The PDK used here is ASAP7 with modified .lib files: the timing, capacitance and power values were changed, while the .lef, .gds and wire RC files are unchanged. All results below are for the modified .lib, and differ from what the original PDK gives.

--- config.mk ---
export PLATFORM = asap7
export DESIGN_NAME = hovalaag_io_port
export DESIGN_NICKNAME = d
export VERILOG_FILES = /design/src/rtl/hovalaag_io_port.sv
export SDC_FILE = /design/constraint.sdc
export NUM_CORES = 1
export LEC_CHECK = 0
export ABC_AREA = 1
export BUFFER_PORTS_ARGS = -buffer_cell BUFx2_ASAP7_75t_R
export CAP_MARGIN = 20
export CORE_MARGIN = 1
export CORE_UTILIZATION = 65
export CORNER = WC
export CTS_BUF_LIST = BUFx2_ASAP7_75t_R BUFx4_ASAP7_75t_R BUFx8_ASAP7_75t_R
export DETAILED_ROUTE_END_ITERATION = 6
export HOLD_SLACK_MARGIN = 2.0
export PLACE_DENSITY = 0.85
export SETUP_SLACK_MARGIN = 50.0
export SLEW_MARGIN = 10
export SYNTH_ARGS = -nofsm -noshare
export SYNTH_HDL_FRONTEND = slang
export SYNTH_SLANG_ARGS = --single-unit
export WC_NLDM_LIB_FILES = /design/modified/asap7sc7p5t_AO_RVT_SS_nldm_211120.lib /design/modified/asap7sc7p5t_INVBUF_RVT_SS_nldm_220122.lib /design/modified/asap7sc7p5t_OA_RVT_SS_nldm_211120.lib /design/modified/asap7sc7p5t_SIMPLE_RVT_SS_nldm_211120.lib /design/modified/asap7sc7p5t_SEQ_RVT_SS_nldm_220123.lib
--- constraint.sdc ---
# times in ps, capacitances in fF
create_clock -name clk -period 410 [get_ports clk]
set_clock_uncertainty 10 [all_clocks]
set_input_delay 41 -clock clk [delete_from_list [all_inputs] [get_ports clk]]
set_output_delay 41 -clock clk [all_outputs]
set_load 2 [all_outputs]
--- src/rtl/hovalaag_io_port.sv ---
// hovalaag_io_port: host-side responder for the Hovalaag CPU IN/OUT channels.
// Four register-based circular FIFOs: index 0 = IN1, 1 = IN2, 2 = OUT1, 3 = OUT2.
// Optional feature macro: HOVALAAG_IO_LEVEL_EN adds per-FIFO occupancy outputs.
//
// Handshakes: a host enqueue happens on in_wr_valid & in_wr_ready, and a host
// dequeue happens on out_rd_ready & out_rd_valid. Ready and valid never depend
// on the partner's valid or ready, only on registered FIFO state and the
// channel select. CPU-side pops (INn_adv) and captures (OUT_valid) are
// unconditional strobes: a pop on an empty FIFO or a capture into a full FIFO
// sets a sticky error bit.
module hovalaag_io_port #(
  parameter int DEPTH_LOG2 = 4
) (
  input  logic        clk,
  input  logic        rst,
  input  logic [11:0] in_wr_data,
  input  logic        in_wr_sel,
  input  logic        in_wr_valid,
  output logic        in_wr_ready,
  output logic [11:0] IN1,
  input  logic        IN1_adv,
  output logic [11:0] IN2,
  input  logic        IN2_adv,
  input  logic [11:0] OUT,
  input  logic        OUT_valid,
  input  logic        OUT_select,
  input  logic        out_rd_sel,
  input  logic        out_rd_ready,
  output logic        out_rd_valid,
  output logic [11:0] out_rd_data,
  output logic [1:0]  underflow,
  output logic [1:0]  overflow,
  input  logic        err_clr
`ifdef HOVALAAG_IO_LEVEL_EN
  ,
  output logic [DEPTH_LOG2:0] in1_level,
  output logic [DEPTH_LOG2:0] in2_level,
  output logic [DEPTH_LOG2:0] out1_level,
  output logic [DEPTH_LOG2:0] out2_level
`endif
);

  localparam int DEPTH = 1 << DEPTH_LOG2;
  localparam int PW    = DEPTH_LOG2 + 1;

  // Full is "same slot index, opposite wrap bit".
  localparam logic [PW-1:0] WRAP_BIT = {1'b1, {DEPTH_LOG2{1'b0}}};

  logic [11:0]   mem [4][DEPTH];
  logic [PW-1:0] wp [4];
  logic [PW-1:0] rp [4];

  logic [3:0]  empty;
  logic [3:0]  full;
  logic [3:0]  push;
  logic [3:0]  pop;
  logic [11:0] head  [4];
  logic [11:0] wdata [4];
  logic [1:0]  uf_set;
  logic [1:0]  of_set;

  // Per-FIFO status and head word; an empty FIFO presents zero.
  always_comb begin
    for (int i = 0; i < 4; i++) begin
      empty[i] = (wp[i] == rp[i]);
      full[i]  = (wp[i] == (rp[i] ^ WRAP_BIT));
      head[i]  = empty[i] ? 12'h000 : mem[i][rp[i][DEPTH_LOG2-1:0]];
    end
  end

  // Push/pop decisions and error events, all from registered state.
  always_comb begin
    wdata[0] = in_wr_data;
    wdata[1] = in_wr_data;
    wdata[2] = OUT;
    wdata[3] = OUT;

    pop[0]  = IN1_adv & ~empty[0];
    pop[1]  = IN2_adv & ~empty[1];
    pop[2]  = out_rd_ready & ~out_rd_sel & ~empty[2];
    pop[3]  = out_rd_ready &  out_rd_sel & ~empty[3];

    push[0] = in_wr_valid & ~in_wr_sel & ~full[0];
    push[1] = in_wr_valid &  in_wr_sel & ~full[1];
    // A same-cycle host dequeue frees a slot in a full output FIFO.
    push[2] = OUT_valid & ~OUT_select & (~full[2] | pop[2]);
    push[3] = OUT_valid &  OUT_select & (~full[3] | pop[3]);

    uf_set  = {IN2_adv & empty[1], IN1_adv & empty[0]};
    of_set  = {OUT_valid &  OUT_select & full[3] & ~pop[3],
               OUT_valid & ~OUT_select & full[2] & ~pop[2]};
  end

  // Pointer registers; reset empties every FIFO at once.
  always_ff @(posedge clk or posedge rst) begin
    if (rst) begin
      for (int i = 0; i < 4; i++) begin
        wp[i] <= '0;
        rp[i] <= '0;
      end
    end else begin
      for (int i = 0; i < 4; i++) begin
        if (push[i]) wp[i] <= wp[i] + 1'b1;
        if (pop[i])  rp[i] <= rp[i] + 1'b1;
      end
    end
  end

  // Storage writes; contents need no reset because the pointers gate visibility.
  always_ff @(posedge clk) begin
    for (int i = 0; i < 4; i++) begin
      if (push[i]) mem[i][wp[i][DEPTH_LOG2-1:0]] <= wdata[i];
    end
  end

  // Sticky error flags; a new event in the clearing cycle survives the clear.
  always_ff @(posedge clk or posedge rst) begin
    if (rst) begin
      underflow <= 2'b00;
      overflow  <= 2'b00;
    end else begin
      underflow <= (err_clr ? 2'b00 : underflow) | uf_set;
      overflow  <= (err_clr ? 2'b00 : overflow)  | of_set;
    end
  end

  assign IN1          = head[0];
  assign IN2          = head[1];
  assign in_wr_ready  = in_wr_sel ? ~full[1] : ~full[0];
  assign out_rd_valid = out_rd_sel ? ~empty[3] : ~empty[2];
  assign out_rd_data  = out_rd_sel ? head[3] : head[2];

`ifdef HOVALAAG_IO_LEVEL_EN
  // Occupancy is the pointer distance, modulo the pointer range.
  assign in1_level  = wp[0] - rp[0];
  assign in2_level  = wp[1] - rp[1];
  assign out1_level = wp[2] - rp[2];
  assign out2_level = wp[3] - rp[3];
`endif

endmodule
--- asap7_excerpts/config.mk ---
# Some lines of asap7/config.mk
# A value set with ?= is a default, which the design's own settings replace.
export DONT_USE_CELLS          = *x1p*_ASAP7* *xp*_ASAP7*
export DONT_USE_CELLS          += SDF* ICG*
export PLACE_DENSITY ?= 0.60
export MIN_ROUTING_LAYER       ?= M2
export MIN_CLK_ROUTING_LAYER   ?= M4
export MAX_ROUTING_LAYER       ?= M7
--- asap7_excerpts/tech.lef ---
# Some lines of asap7/lef/asap7_tech_1x_201209.lef
LAYER M1
  TYPE ROUTING ;
  DIRECTION VERTICAL ;
  PITCH 0.036 ;
  WIDTH 0.018 ;
END M1
LAYER M2
  TYPE ROUTING ;
  DIRECTION HORIZONTAL ;
  WIDTH 0.018 ;
  PITCH 0.045 0.036 ;
END M2
LAYER M3
  TYPE ROUTING ;
  DIRECTION VERTICAL ;
  PITCH 0.036 ;
  WIDTH 0.018 ;
END M3
LAYER M4
  TYPE ROUTING ;
  DIRECTION HORIZONTAL ;
  PITCH 0.048 ;
  WIDTH 0.024 ;
END M4
LAYER M5
  TYPE ROUTING ;
  DIRECTION VERTICAL ;
  PITCH 0.048 ;
  WIDTH 0.024 ;
END M5
LAYER M6
  TYPE ROUTING ;
  DIRECTION HORIZONTAL ;
  PITCH 0.064 ;
  WIDTH 0.032 ;
END M6
LAYER M7
  TYPE ROUTING ;
  DIRECTION VERTICAL ;
  PITCH 0.064 ;
  WIDTH 0.032 ;
  TYPE ROUTING ;
  DIRECTION VERTICAL ;
END M7
# Some lines of asap7/lef/asap7sc7p5t_28_R_1x_220121a.lef
SITE asap7sc7p5t
  CLASS CORE ;
  SIZE 0.054 BY 0.270 ;
END asap7sc7p5t
--- asap7_excerpts/setRC.tcl ---
# Some lines of asap7/setRC.tcl
# Resistance in kohm and capacitance in fF, per um of wire. Final timing uses extracted values instead.
set_layer_rc -layer M2 -resistance 4.62311E-02 -capacitance 1.84542E-01
set_layer_rc -layer M3 -resistance 3.63251E-02 -capacitance 1.53955E-01
set_layer_rc -layer M4 -resistance 2.03083E-02 -capacitance 1.89434E-01
set_layer_rc -layer M5 -resistance 1.93005E-02 -capacitance 1.71593E-01
set_layer_rc -layer M6 -resistance 1.18619E-02 -capacitance 1.76146E-01
set_layer_rc -layer M7 -resistance 1.25311E-02 -capacitance 1.47030E-01
set_wire_rc -signal -resistance 3.23151E-02 -capacitance 1.73323E-01
set_wire_rc -clock -resistance 5.13971E-02 -capacitance 1.44549E-01
--- asap7_excerpts/modified/cells.lib ---
/* Modified .lib (not the original ASAP7 values) */
/* An excerpt, not the whole library; the values are the modified ones that the flow read. It holds,
   for a selection of cell families, the type with the most instances after synthesis. Some cells of
   the worst setup path after layout are included. Delay tables are given for some arcs of that
   path, cut to the rows and columns near its slews and loads. Where several tables fit an arc's
   edges, the slowest sets its delay; tables that set no delay on this path are left out. Further
   tables are examples, with their first few index points only. All files have the units and
   conditions of the first. Other cells, attributes and tables are omitted. */
/* /design/modified/asap7sc7p5t_AO_RVT_SS_nldm_211120.lib (modified) */
library (asap7sc7p5t_AO_RVT_SS_nldm_211120) {
  delay_model : table_lookup;
  capacitive_load_unit (1,ff);
  leakage_power_unit : "1pW";
  time_unit : "1ps";
  voltage_unit : "1V";
  input_threshold_pct_fall : 50;
  input_threshold_pct_rise : 50;
  nom_voltage : 0.63;
  output_threshold_pct_fall : 50;
  output_threshold_pct_rise : 50;
  slew_lower_threshold_pct_fall : 10;
  slew_lower_threshold_pct_rise : 10;
  slew_upper_threshold_pct_fall : 90;
  slew_upper_threshold_pct_rise : 90;
  lu_table_template (delay_template_7x7_x1) {
    variable_1 : input_net_transition;
    variable_2 : total_output_net_capacitance;
  }
  power_lut_template (power_template_7x7_x1) {
    variable_1 : input_transition_time;
    variable_2 : total_output_net_capacitance;
  }
  cell (AO21x1_ASAP7_75t_R) {
    area : 0.08748;
    leakage_power () {
      value : 893.519;
    }
    pin (Y) {
      direction : output;
      function : "(A1 * A2) + (B)";
      max_capacitance : 46.08;
      timing () {
        related_pin : "B";
        timing_sense : positive_unate;
        timing_type : combinational;
        when : "(!A1 * A2)";
        cell_rise (delay_template_7x7_x1) {
          index_1 ("5, 10, 20, 40");
          index_2 ("0.72, 1.44");
          values ( \
            "12.9718, 16.2398", \
            "14.1779, 17.4301", \
            "16.5024, 19.7517", \
            "20.2467, 23.5421" \
          );
        }
      }
      internal_power () {
        related_pin : "B";
        when : "(!A1 * !A2)";
        rise_power (power_template_7x7_x1) {
          index_1 ("5, 10, 20");
          index_2 ("0.72, 1.44, 2.88");
          values ( \
            "0.073485, 0.0758956, 0.0777379", \
            "0.0713564, 0.0738603, 0.0758767", \
            "0.0674427, 0.0696582, 0.0721668" \
          );
        }
      }
    }
    pin (A1) {
      direction : input;
      capacitance : 0.627697;
    }
    pin (A2) {
      direction : input;
      capacitance : 0.644467;
    }
    pin (B) {
      direction : input;
      capacitance : 0.645552;
    }
  }
}
/* /design/modified/asap7sc7p5t_INVBUF_RVT_SS_nldm_220122.lib (modified) */
library (asap7sc7p5t_INVBUF_RVT_SS_nldm_211120) {
  lu_table_template (delay_template_7x7_x1) {
    variable_1 : input_net_transition;
    variable_2 : total_output_net_capacitance;
  }
  cell (BUFx2_ASAP7_75t_R) {
    area : 0.0729;
    leakage_power () {
      value : 867.514;
    }
    pin (Y) {
      direction : output;
      function : "A";
      max_capacitance : 92.16;
    }
    pin (A) {
      direction : input;
      capacitance : 0.62806;
    }
  }
  cell (BUFx3_ASAP7_75t_R) {
    area : 0.08748;
    pin (Y) {
      direction : output;
      function : "A";
      max_capacitance : 92.16;
      timing () {
        related_pin : "A";
        timing_sense : positive_unate;
        timing_type : combinational;
        cell_fall (delay_template_7x7_x1) {
          index_1 ("10, 20, 40");
          index_2 ("1.44, 2.88, 5.76, 11.52");
          values ( \
            "14.8019, 16.6984, 19.8569, 25.4527", \
            "16.8484, 18.7467, 21.913, 27.5134", \
            "20.742, 22.6258, 25.8041, 31.4022" \
          );
        }
      }
    }
    pin (A) {
      direction : input;
      capacitance : 0.728757;
    }
  }
  cell (INVx1_ASAP7_75t_R) {
    area : 0.04374;
    leakage_power () {
      value : 325.293;
    }
    pin (Y) {
      direction : output;
      function : "!A";
      max_capacitance : 46.08;
    }
    pin (A) {
      direction : input;
      capacitance : 0.636643;
    }
  }
  cell (INVx6_ASAP7_75t_R) {
    area : 0.11664;
    pin (Y) {
      direction : output;
      function : "!A";
      max_capacitance : 368.64;
      timing () {
        related_pin : "A";
        timing_sense : negative_unate;
        timing_type : combinational;
        cell_rise (delay_template_7x7_x1) {
          index_1 ("20, 40");
          index_2 ("5.76, 11.52");
          values ( \
            "15.1072, 20.8395", \
            "20.1337, 27.6316" \
          );
        }
      }
    }
    pin (A) {
      direction : input;
      capacitance : 3.5551;
    }
  }
}
/* /design/modified/asap7sc7p5t_OA_RVT_SS_nldm_211120.lib (modified) */
library (asap7sc7p5t_OA_RVT_SS_nldm_211120) {
  lu_table_template (delay_template_7x7_x1) {
    variable_1 : input_net_transition;
    variable_2 : total_output_net_capacitance;
  }
  cell (OAI21x1_ASAP7_75t_R) {
    area : 0.11664;
    leakage_power () {
      value : 1374.63;
    }
    pin (Y) {
      direction : output;
      function : "(!A1 * !A2) + (!B)";
      max_capacitance : 46.08;
      timing () {
        related_pin : "B";
        timing_sense : negative_unate;
        timing_type : combinational;
        when : "(!A1 * A2)";
        cell_fall (delay_template_7x7_x1) {
          index_1 ("40, 80, 160");
          index_2 ("0.72, 1.44");
          values ( \
            "13.8063, 16.6379", \
            "18.1253, 22.0641", \
            "24.1316, 29.3793" \
          );
        }
      }
    }
    pin (A1) {
      direction : input;
      capacitance : 1.15163;
    }
    pin (A2) {
      direction : input;
      capacitance : 0.979291;
    }
    pin (B) {
      direction : input;
      capacitance : 1.30767;
    }
  }
}
/* /design/modified/asap7sc7p5t_SIMPLE_RVT_SS_nldm_211120.lib (modified) */
library (asap7sc7p5t_SIMPLE_RVT_SS_nldm_211120) {
  lu_table_template (delay_template_7x7_x1) {
    variable_1 : input_net_transition;
    variable_2 : total_output_net_capacitance;
  }
  power_lut_template (power_template_7x7_x1) {
    variable_1 : input_transition_time;
    variable_2 : total_output_net_capacitance;
  }
  cell (AND3x1_ASAP7_75t_R) {
    area : 0.08748;
    leakage_power () {
      value : 693.588;
    }
    pin (Y) {
      direction : output;
      function : "(A * B * C)";
      max_capacitance : 46.08;
      timing () {
        related_pin : "B";
        timing_sense : positive_unate;
        timing_type : combinational;
        cell_rise (delay_template_7x7_x1) {
          index_1 ("10, 20, 40");
          index_2 ("0.72, 1.44");
          values ( \
            "18.5153, 21.6402", \
            "19.8015, 22.9151", \
            "22.302, 25.3987" \
          );
        }
      }
      internal_power () {
        related_pin : "C";
        rise_power (power_template_7x7_x1) {
          index_1 ("5, 10");
          index_2 ("0.72, 1.44, 2.88");
          values ( \
            "0.0743093, 0.0770707, 0.07991", \
            "0.0725359, 0.0752359, 0.0780724" \
          );
        }
      }
    }
    pin (A) {
      direction : input;
      capacitance : 0.636455;
    }
    pin (B) {
      direction : input;
      capacitance : 0.592914;
    }
    pin (C) {
      direction : input;
      capacitance : 0.591998;
    }
  }
  cell (NAND2x1_ASAP7_75t_R) {
    area : 0.08748;
    leakage_power () {
      value : 744.527;
    }
    pin (Y) {
      direction : output;
      function : "(!A) + (!B)";
      max_capacitance : 46.08;
      timing () {
        related_pin : "A";
        timing_sense : negative_unate;
        timing_type : combinational;
        cell_rise (delay_template_7x7_x1) {
          index_1 ("5, 10");
          index_2 ("0.72, 1.44, 2.88");
          values ( \
            "13.5866, 17.8947, 26.3294", \
            "15.079, 19.4241, 27.8938" \
          );
        }
      }
    }
    pin (A) {
      direction : input;
      capacitance : 0.980393;
    }
    pin (B) {
      direction : input;
      capacitance : 0.979911;
    }
  }
  cell (NOR2x1_ASAP7_75t_R) {
    area : 0.08748;
    pin (Y) {
      direction : output;
      function : "(!A * !B)";
      max_capacitance : 46.08;
      timing () {
        related_pin : "B";
        timing_sense : negative_unate;
        timing_type : combinational;
        cell_fall (delay_template_7x7_x1) {
          index_1 ("10, 20, 40");
          index_2 ("1.44, 2.88");
          values ( \
            "12.163, 17.7419", \
            "15.0392, 20.5985", \
            "20.1253, 26.4652" \
          );
        }
      }
    }
    pin (A) {
      direction : input;
      capacitance : 1.02482;
    }
    pin (B) {
      direction : input;
      capacitance : 1.04166;
    }
  }
  cell (NOR2x2_ASAP7_75t_R) {
    area : 0.1458;
    leakage_power () {
      value : 1866.49;
    }
    pin (Y) {
      direction : output;
      function : "(!A * !B)";
      max_capacitance : 92.16;
    }
    pin (A) {
      direction : input;
      capacitance : 1.97304;
    }
    pin (B) {
      direction : input;
      capacitance : 2.10067;
    }
  }
  cell (OR2x2_ASAP7_75t_R) {
    area : 0.08748;
    leakage_power () {
      value : 1143.66;
    }
    pin (Y) {
      direction : output;
      function : "(A) + (B)";
      max_capacitance : 92.16;
      timing () {
        related_pin : "A";
        timing_sense : positive_unate;
        timing_type : combinational;
        cell_rise (delay_template_7x7_x1) {
          index_1 ("5, 10");
          index_2 ("1.44, 2.88, 5.76");
          values ( \
            "26.5047, 31.896, 41.6538", \
            "28.418, 33.8042, 43.5927" \
          );
        }
      }
    }
    pin (A) {
      direction : input;
      capacitance : 0.515607;
    }
    pin (B) {
      direction : input;
      capacitance : 0.530635;
    }
  }
  cell (TIEHIx1_ASAP7_75t_R) {
    area : 0.04374;
    leakage_power () {
      value : 0.756108;
    }
    pin (H) {
      direction : output;
      function : "1";
    }
  }
  cell (XOR2x2_ASAP7_75t_R) {
    area : 0.16038;
    leakage_power () {
      value : 2336.99;
    }
    pin (Y) {
      direction : output;
      function : "(A * !B) + (!A * B)";
      max_capacitance : 92.16;
      timing () {
        related_pin : "A";
        timing_sense : positive_unate;
        timing_type : combinational;
        when : "!B";
        cell_rise (delay_template_7x7_x1) {
          index_1 ("5, 10");
          index_2 ("1.44, 2.88");
          values ( \
            "30.1288, 35.6977", \
            "31.4573, 37.0143" \
          );
        }
      }
    }
    pin (A) {
      direction : input;
      capacitance : 0.931981;
    }
    pin (B) {
      direction : input;
      capacitance : 0.991272;
    }
  }
}
/* /design/modified/asap7sc7p5t_SEQ_RVT_SS_nldm_220123.lib (modified) */
library (asap7sc7p5t_SEQ_RVT_SS_nldm_220123) {
  lu_table_template (delay_template_7x7) {
    variable_1 : input_net_transition;
    variable_2 : total_output_net_capacitance;
  }
  power_lut_template (passive_power_template_7x1) {
    variable_1 : input_transition_time;
  }
  cell (DFFASRHQNx1_ASAP7_75t_R) {
    area : 0.37908;
    pin (QN) {
      direction : output;
      function : "IQN";
      max_capacitance : 46.08;
      timing () {
        related_pin : "CLK";
        timing_sense : non_unate;
        timing_type : rising_edge;
        cell_fall (delay_template_7x7) {
          index_1 ("5, 10, 20");
          index_2 ("0.72, 1.44");
          values ( \
            "50.6175, 56.51", \
            "51.7718, 57.6775", \
            "54.1038, 59.9947" \
          );
        }
      }
    }
    pin (CLK) {
      direction : input;
      capacitance : 0.533798;
    }
    pin (D) {
      direction : input;
      capacitance : 0.649208;
    }
    pin (RESETN) {
      direction : input;
      capacitance : 0.865951;
    }
    pin (SETN) {
      direction : input;
      capacitance : 1.26248;
    }
    ff (IQN,IQNN) {
      clear : "!SETN";
      clocked_on : "CLK";
      next_state : "!D";
      preset : "!RESETN";
    }
  }
  cell (DFFHQNx1_ASAP7_75t_R) {
    area : 0.2916;
    leakage_power () {
      value : 1290.78;
    }
    pin (QN) {
      direction : output;
      function : "IQN";
      max_capacitance : 46.08;
    }
    pin (CLK) {
      direction : input;
      capacitance : 0.549365;
      internal_power () {
        when : "(!D * !QN)";
        fall_power (passive_power_template_7x1) {
          index_1 ("5, 10, 20");
          values ( \
            "0.333963, 0.332407, 0.329375" \
          );
        }
      }
    }
    pin (D) {
      direction : input;
      capacitance : 0.645413;
    }
    ff (IQN,IQNN) {
      clocked_on : "CLK";
      next_state : "!D";
    }
  }
}
The following results are with the modified .lib, not the original.
Word level (Yosys, flattened, before mapping)
Memories as Yosys holds them, arrays and structs flattened. Cells that the tools add are included.

$add $sub $neg: 8. Multipliers: 0. Div/mod/pow operators: 0. Magnitude comparators: 12. Equal/unequal tests: 8. Shift-type cells: 0. Multiplexer cells: 43. Bitwise operators: 49. Reduce and logical (&&, ||, !) cells: 6.

Operators by type and width (number): two-way mux 192 bit (8); OR reduction 192 bit (2); two-way mux 12 bit (17); binary-select mux 12 bit (select 4 bit) (4); demux 12 bit (select 4 bit) (4); adder 5 x 1 -> 5 bit, second input constant (8); == test 5 bit (8); greater-or-equal comparator 5 bit, second input constant (8); NOT 4 -> 5 bit (8); bitwise AND 1 bit (20); < comparator 5 x 1 -> 1 bit, second input constant (4); NOT 1 bit (17); two-way mux 2 bit (4); two-way mux 1 bit (6); logical AND 1 bit (4); OR 2 bit (2); OR 1 bit (2).

Bits in registers: 44. Latch bits: 0. Bits in writable memories: 768. Bits in read-only memories: 0. Memories: 1.

Memory list: mem (words 4, bits a word 192, read ports 4, clocked after Yosys merged registers in 0, write ports 2, line 49) `logic [11:0] mem [4][DEPTH];`.

Depth between registers and ports, before layout
Depth in word-level cells: 9. Depth in mapped cells: 11.

Worst setup path before layout
No wires, ideal clock.

Kind: reg2out. Start point: reg wp[6] (netlist bit). End point: out out_rd_valid. Arrival time: 266.4 ps. Slack: 92.6 ps. Cell stages (with the launch flop): 8. Cell sequence: DFFASRHQNx1 XNOR2x2 AND2x2 AND2x4 AOI21x1 BUFx3 INVx1 NAND2x1.

Word-level cells in the longest chain between the ends: 3.

RTL lines: start: declaration (line 50) `logic [PW-1:0] wp [4];`; start signal: indexed assignment (line 103) `if (push[i]) wp[i] <= wp[i] + 1'b1;`; == test 5 bit (line 65) `empty[i] = (wp[i] == rp[i]);`; NOT 1 bit (line 130) `assign out_rd_valid = out_rd_sel ? ~empty[3] : ~empty[2];`; two-way mux 1 bit (line 130); end: declaration (line 29) `output logic out_rd_valid,`.

No other way between the ends.

Worst setup path in the final report
Start point: reg rp[1] (netlist bit). End point: out out_rd_data[4].

Word-level cells in the longest chain between the ends: 6. Elaborated cells between the ends (all ways): 7. Classes of those cells: 1 x eq/ne; 5 x mux; 1 x bitwise.

RTL lines: start: declaration (line 51) `logic [PW-1:0] rp [4];`; start signal: indexed assignment (line 104) `if (pop[i]) rp[i] <= rp[i] + 1'b1;`; NOT 4 -> 5 bit (not written as such) (line 67) `head[i] = empty[i] ? 12'h000 : mem[i][rp[i][DEPTH_LOG2-1:0]];`; binary-select mux 12 bit (select 4 bit) (line 67); two-way mux 12 bit (not written as such) (2 in a row) (line 67); two-way mux 12 bit * (line 67); two-way mux 12 bit * (line 131) `assign out_rd_data = out_rd_sel ? head[3] : head[2];`; end: declaration (line 30) `output logic [11:0] out_rd_data,`.

Every way passes the cells marked *; elsewhere a longest branch is shown, timed or not. The select of a mux whose other input is x is not followed.

The excerpt's cells in the synthesized netlist
Cells by type: AO21x1 (number 837, area 73.221 µm²); INVx1 (number 806, area 35.254 µm²); DFFHQNx1 (number 768, area 223.949 µm²); AND3x1 (number 635, area 55.550 µm²); OAI21x1 (number 371, area 43.273 µm²); BUFx2 (number 318, area 23.182 µm²); NOR2x2 (number 246, area 35.867 µm²); NOR2x1 (number 184, area 16.096 µm²); BUFx3 (number 53, area 4.636 µm²); DFFASRHQNx1 (number 44, area 16.680 µm²); XOR2x2 (number 26, area 4.170 µm²); NAND2x1 (number 23, area 2.012 µm²); OR2x2 (number 1, area 0.087 µm²); TIEHIx1 (number 1, area 0.044 µm²); other types (19) (number 1122, area 140.143 µm²); total (number 5435, area 674.165 µm²).

Cell delays on the worst setup path of the routed design
Loads are pin plus wire capacitance. Wire resistance can move a delay away from a plain table lookup.

Kind: reg2out. Launch clock arrival: 78.0 ps.

Arcs: DFFASRHQNx1 (pins CLK to QN, edge in and out rise to fall, input wire delay 0.0 ps, slew at the input 15.8 ps, load 0.78 fF, arc delay 53.6 ps); BUFx3 (pins A to Y, edge in and out fall to fall, input wire delay 0.1 ps, slew at the input 22.1 ps, load 7.81 fF, arc delay 23.8 ps); INVx6 (pins A to Y, edge in and out fall to rise, input wire delay 1.3 ps, slew at the input 20.2 ps, load 8.81 fF, arc delay 17.7 ps); BUFx4 (pins A to Y, edge in and out rise to rise, input wire delay 1.4 ps, slew at the input 25.1 ps, load 7.26 fF, arc delay 27.4 ps); AO21x1 (pins B to Y, edge in and out rise to rise, input wire delay 0.6 ps, slew at the input 20.7 ps, load 0.94 fF, arc delay 17.6 ps); AO21x1 (pins B to Y, edge in and out rise to rise, input wire delay 0.1 ps, slew at the input 13.6 ps, load 1.19 fF, arc delay 17.1 ps); AND3x1 (pins B to Y, edge in and out rise to rise, input wire delay 0.1 ps, slew at the input 15.9 ps, load 1.39 fF, arc delay 22.1 ps); NOR2x1 (pins B to Y, edge in and out rise to fall, input wire delay 0.2 ps, slew at the input 16.2 ps, load 2.48 fF, arc delay 17.6 ps); OAI21x1 (pins A1 to Y, edge in and out fall to rise, input wire delay 0.8 ps, slew at the input 26.5 ps, load 3.57 fF, arc delay 25.5 ps); OAI21x1 (pins B to Y, edge in and out rise to fall, input wire delay 1.2 ps, slew at the input 41.9 ps, load 1.43 fF, arc delay 16.8 ps); BUFx3 (pins A to Y, edge in and out fall to fall, input wire delay 0.3 ps, slew at the input 17.9 ps, load 2.29 fF, arc delay 17.4 ps).

Arrival time: 341.1 ps. Data required time: 359.0 ps. Slack: 17.9 ps.

The following results are with the modified .lib, not the original.
==> results.md <==
* Outcome: completed
* Nets at 5449
* CTS Buf Count at 91
* Least-Margin Pin Slew at 268 ps
* Largest net degree at the start of global routing at 99
* Sequential-to-total area share from yosys stat at 35.7%
* I/O pins at 77
* Vias in the first global route at 42000
* Final Hold Vio Count at 0
* Layout cell share with drive strength beyond 1 at 20.4%
* CP max FO at 7
* Starting Density at 65.9%
* Core Region at 1020 um^2
* Top cells by area, synth: DFFHQNx1 33%, AOI21x1 11%, AO21x1 11%
* Residual DRC at 0
* Total wire length at 14.9 mm
* Wire per inst at 2.58 um
* RSZ-0062 raised after global routing: true
* Mapped Avg Cell Area at 0.124 um^2
* HPWL Detailed at 8.62 mm
* Share of the synthesized area in the top cell type at 33.2%
* Clk sinks at 812
* Clock transition at path regs at 16 ps
* Finished Cell Area at 704 um^2
* DIE HEIGHT at 34.2 um
* CTS Buffer Depth at 3
* Row cnt at 118
* Fin crit share at 95.6%
* Synth Flop Type: DFFHQNx1
* Reg2reg path depth at 7
* Finished Layout Cells at 5779
* Worst hold slack at 6.61 ps
* Die outline width at 34.2 um
* Top-count cell post-synth: AO21x1
* Clock root buffer master: BUFx8
* Worst-skew pair later-pin latency at 78 ps
* Htree depth at 3
* Switching pwr at 5.08 mW
* Final setup vio count at 0
* Antenna diodes at 0
* Worst setup path end: out_rd_data[4]
* Max_cap viols at 0
* Final Util at 68.7%
* DR iter-0 viols at 1012
* Reg2Reg Setup Slack at 39 ps
* Switch share at 47.7%
* Async SR Flop Fraction at 5.42%
* Critical Path AT at 341 ps
* Synth top cells by count: 837 x AO21x1, 806 x INVx1, 768 x DFFHQNx1
* Slew HR at 16.3%
* Seq cells post-synth at 812
* Synthesis-to-finish area growth at 4.37%
* Critical R2R Capture: mem[3][127]
* Crit Path Class: flop to output pin
* Post-layout power at 10.7 mW
* Via/cell ratio at 8.19
* Cell Chain, Critical Path: BUFx3 -> INVx6 -> BUFx4 -> AO21x1 -> AO21x1 -> AND3x1 -> NOR2x1 -> OAI21x1 -> OAI21x1 -> BUFx3
* Setup crit start: rp[1]
* Final ANT Viol Nets at 0
* Crit path capture type: output pin
* Period minus WS final at 392 ps
* Peak Freq at 2.55 GHz
* TritonRoute pass-1 iters at 4
* First-pass GRT wire length at 22.4 mm
* Mapped Area at 674 um^2
* Synth cell types at 33
* CTS tree: built
* Reg power frac at 30.4%
* Cell Pwr Density at 15100 nW/um^2
* IO buf count at 76
* Worst min-delay path class: input port to flop
* Grt total ovfl at 0
* Reg2Reg Launch Point: rp[4]
* Post-Place Worst Slack at 55.8 ps
* Peak VDD IR at 0.00790 V
* Gate Count Post-Synth at 5435
* Total GRT Usage at 14.6%
* CP Launch Type: flop
* Setup TNS Final at 0 ps
* Inst Count DP at 5503
* Pins over their slew limit at 0
* Leak at 4100 nW
* Crit path required time at 359 ps
* Die ar. at 1170 um^2
* RePlAce Congestion at 0.604
* Setup ws final at 17.9 ps
* Clk pwr share at 13.3%
* Placed cell area at 657 um^2
* Combinational group share of total power at 56.3%
* Slowest-stage cell, CP: DFFASRHQNx1
* Cell Int Power at 5.57 mW
* Post-synth top area cell: DFFHQNx1
* Ys Warns at 1
* Slowest stage delay, CP at 54 ps
* DR vias at 47300
## layout make-up
class / count / area [um^2]
multi-input cells: 3321 / 350
fillers: 4693 / 320
flip-flops and latches: 812 / 241
repair buffers: 333 / 41.4
inverters: 809 / 36.5
clock buffers: 149 / 23.1
well taps: 296 / 8.63
tie cells: 44 / 1.92
clock inverters: 13 / 1.17
repair inverters: 2 / 0.262
## worst min path at each step
| stage | start | endpoint | slack, ps | cells after the start |
|---|---|---|---|---|
| after floorplan | mem[2][114] | mem[2][114] | 35 | 1 |
| after global placement | mem[3][118] | mem[3][118] | 36 | 1 |
| after detailed placement | mem[3][119] | mem[3][119] | 37 | 1 |
| after CTS | err_clr | underflow[1] | 3 | 3 |
| after global routing | err_clr | overflow[0] | 4 | 3 |
| final | err_clr | underflow[0] | 7 | 3 |
## power groups by stage
| stage | registers, mW | logic, mW | clock network, mW |
|---|---|---|---|
| after floorplan | 3.19 | 4.93 | 0 |
| after global placement | 3.27 | 5.37 | 0 |
| after detailed placement | 3.29 | 5.44 | 0 |
| after CTS | 3.23 | 5.87 | 1.41 |
| after global routing | 3.29 | 6.23 | 1.47 |
| final | 3.24 | 5.99 | 1.42 |
## kinds of logic after synthesis
kind of cell	synth area share, %
AOI/OAI and AO/OA	30.4
xor gates and xnor gates	1.04
buffers and inverters	12.6
DFF	35.7
other	0.00649
and+or+nand+nor	20.3
## timing repair
action                                 CTS  global route
setup buffers                           53            12
resized for setup                      237            44
hold buffers                            10             0
cloned                                  28            10
pin swaps                               99            61
endpoints found under the hold margin   11             0
setup endpoints to repair               38           334
## sequential cells by signal, summed over array words and instances (netlist names)
| register | cells |
|---|---|
| overflow | 2 |
| rp | 20 |
| mem | 768 |
| wp | 20 |
| underflow | 2 |
## worst max-delay path, delay by kind of cell, from the launching register on
| family | cells | cell delay (ps) |
|---|---|---|
| AOI/OAI and AO/OA | 4 | 77 |
| and+or+nand+nor | 2 | 40 |
| buffers and inverters | 4 | 86 |
| DFF | 1 | 54 |
## cells in the final DEF (no fill, tap or decap), types with 50 or more instances in the layout
cell type / count
AND2x2: 124
AND3x1: 634
AND3x4: 77
AO21x1: 837
AOI21x1: 650
BUFx2: 171
BUFx3: 68
BUFx6f: 50
BUFx8: 123
DFFHQNx1: 768
INVx1: 784
NOR2x1: 182
NOR2x2: 248
OA21x2: 96
OAI21x1: 371
## routing by layer
metal  wire, um  share of wire (%)  GRT usage, %
M7           10              0.067        0.0942
M6            7              0.047             0
M5          330                2.2          2.28
M4         2240                 15          3.70
M3         7560                 51          30.7
M2         4780                 32          34.2
No activity file was read; power rests on OpenSTA's default activity.
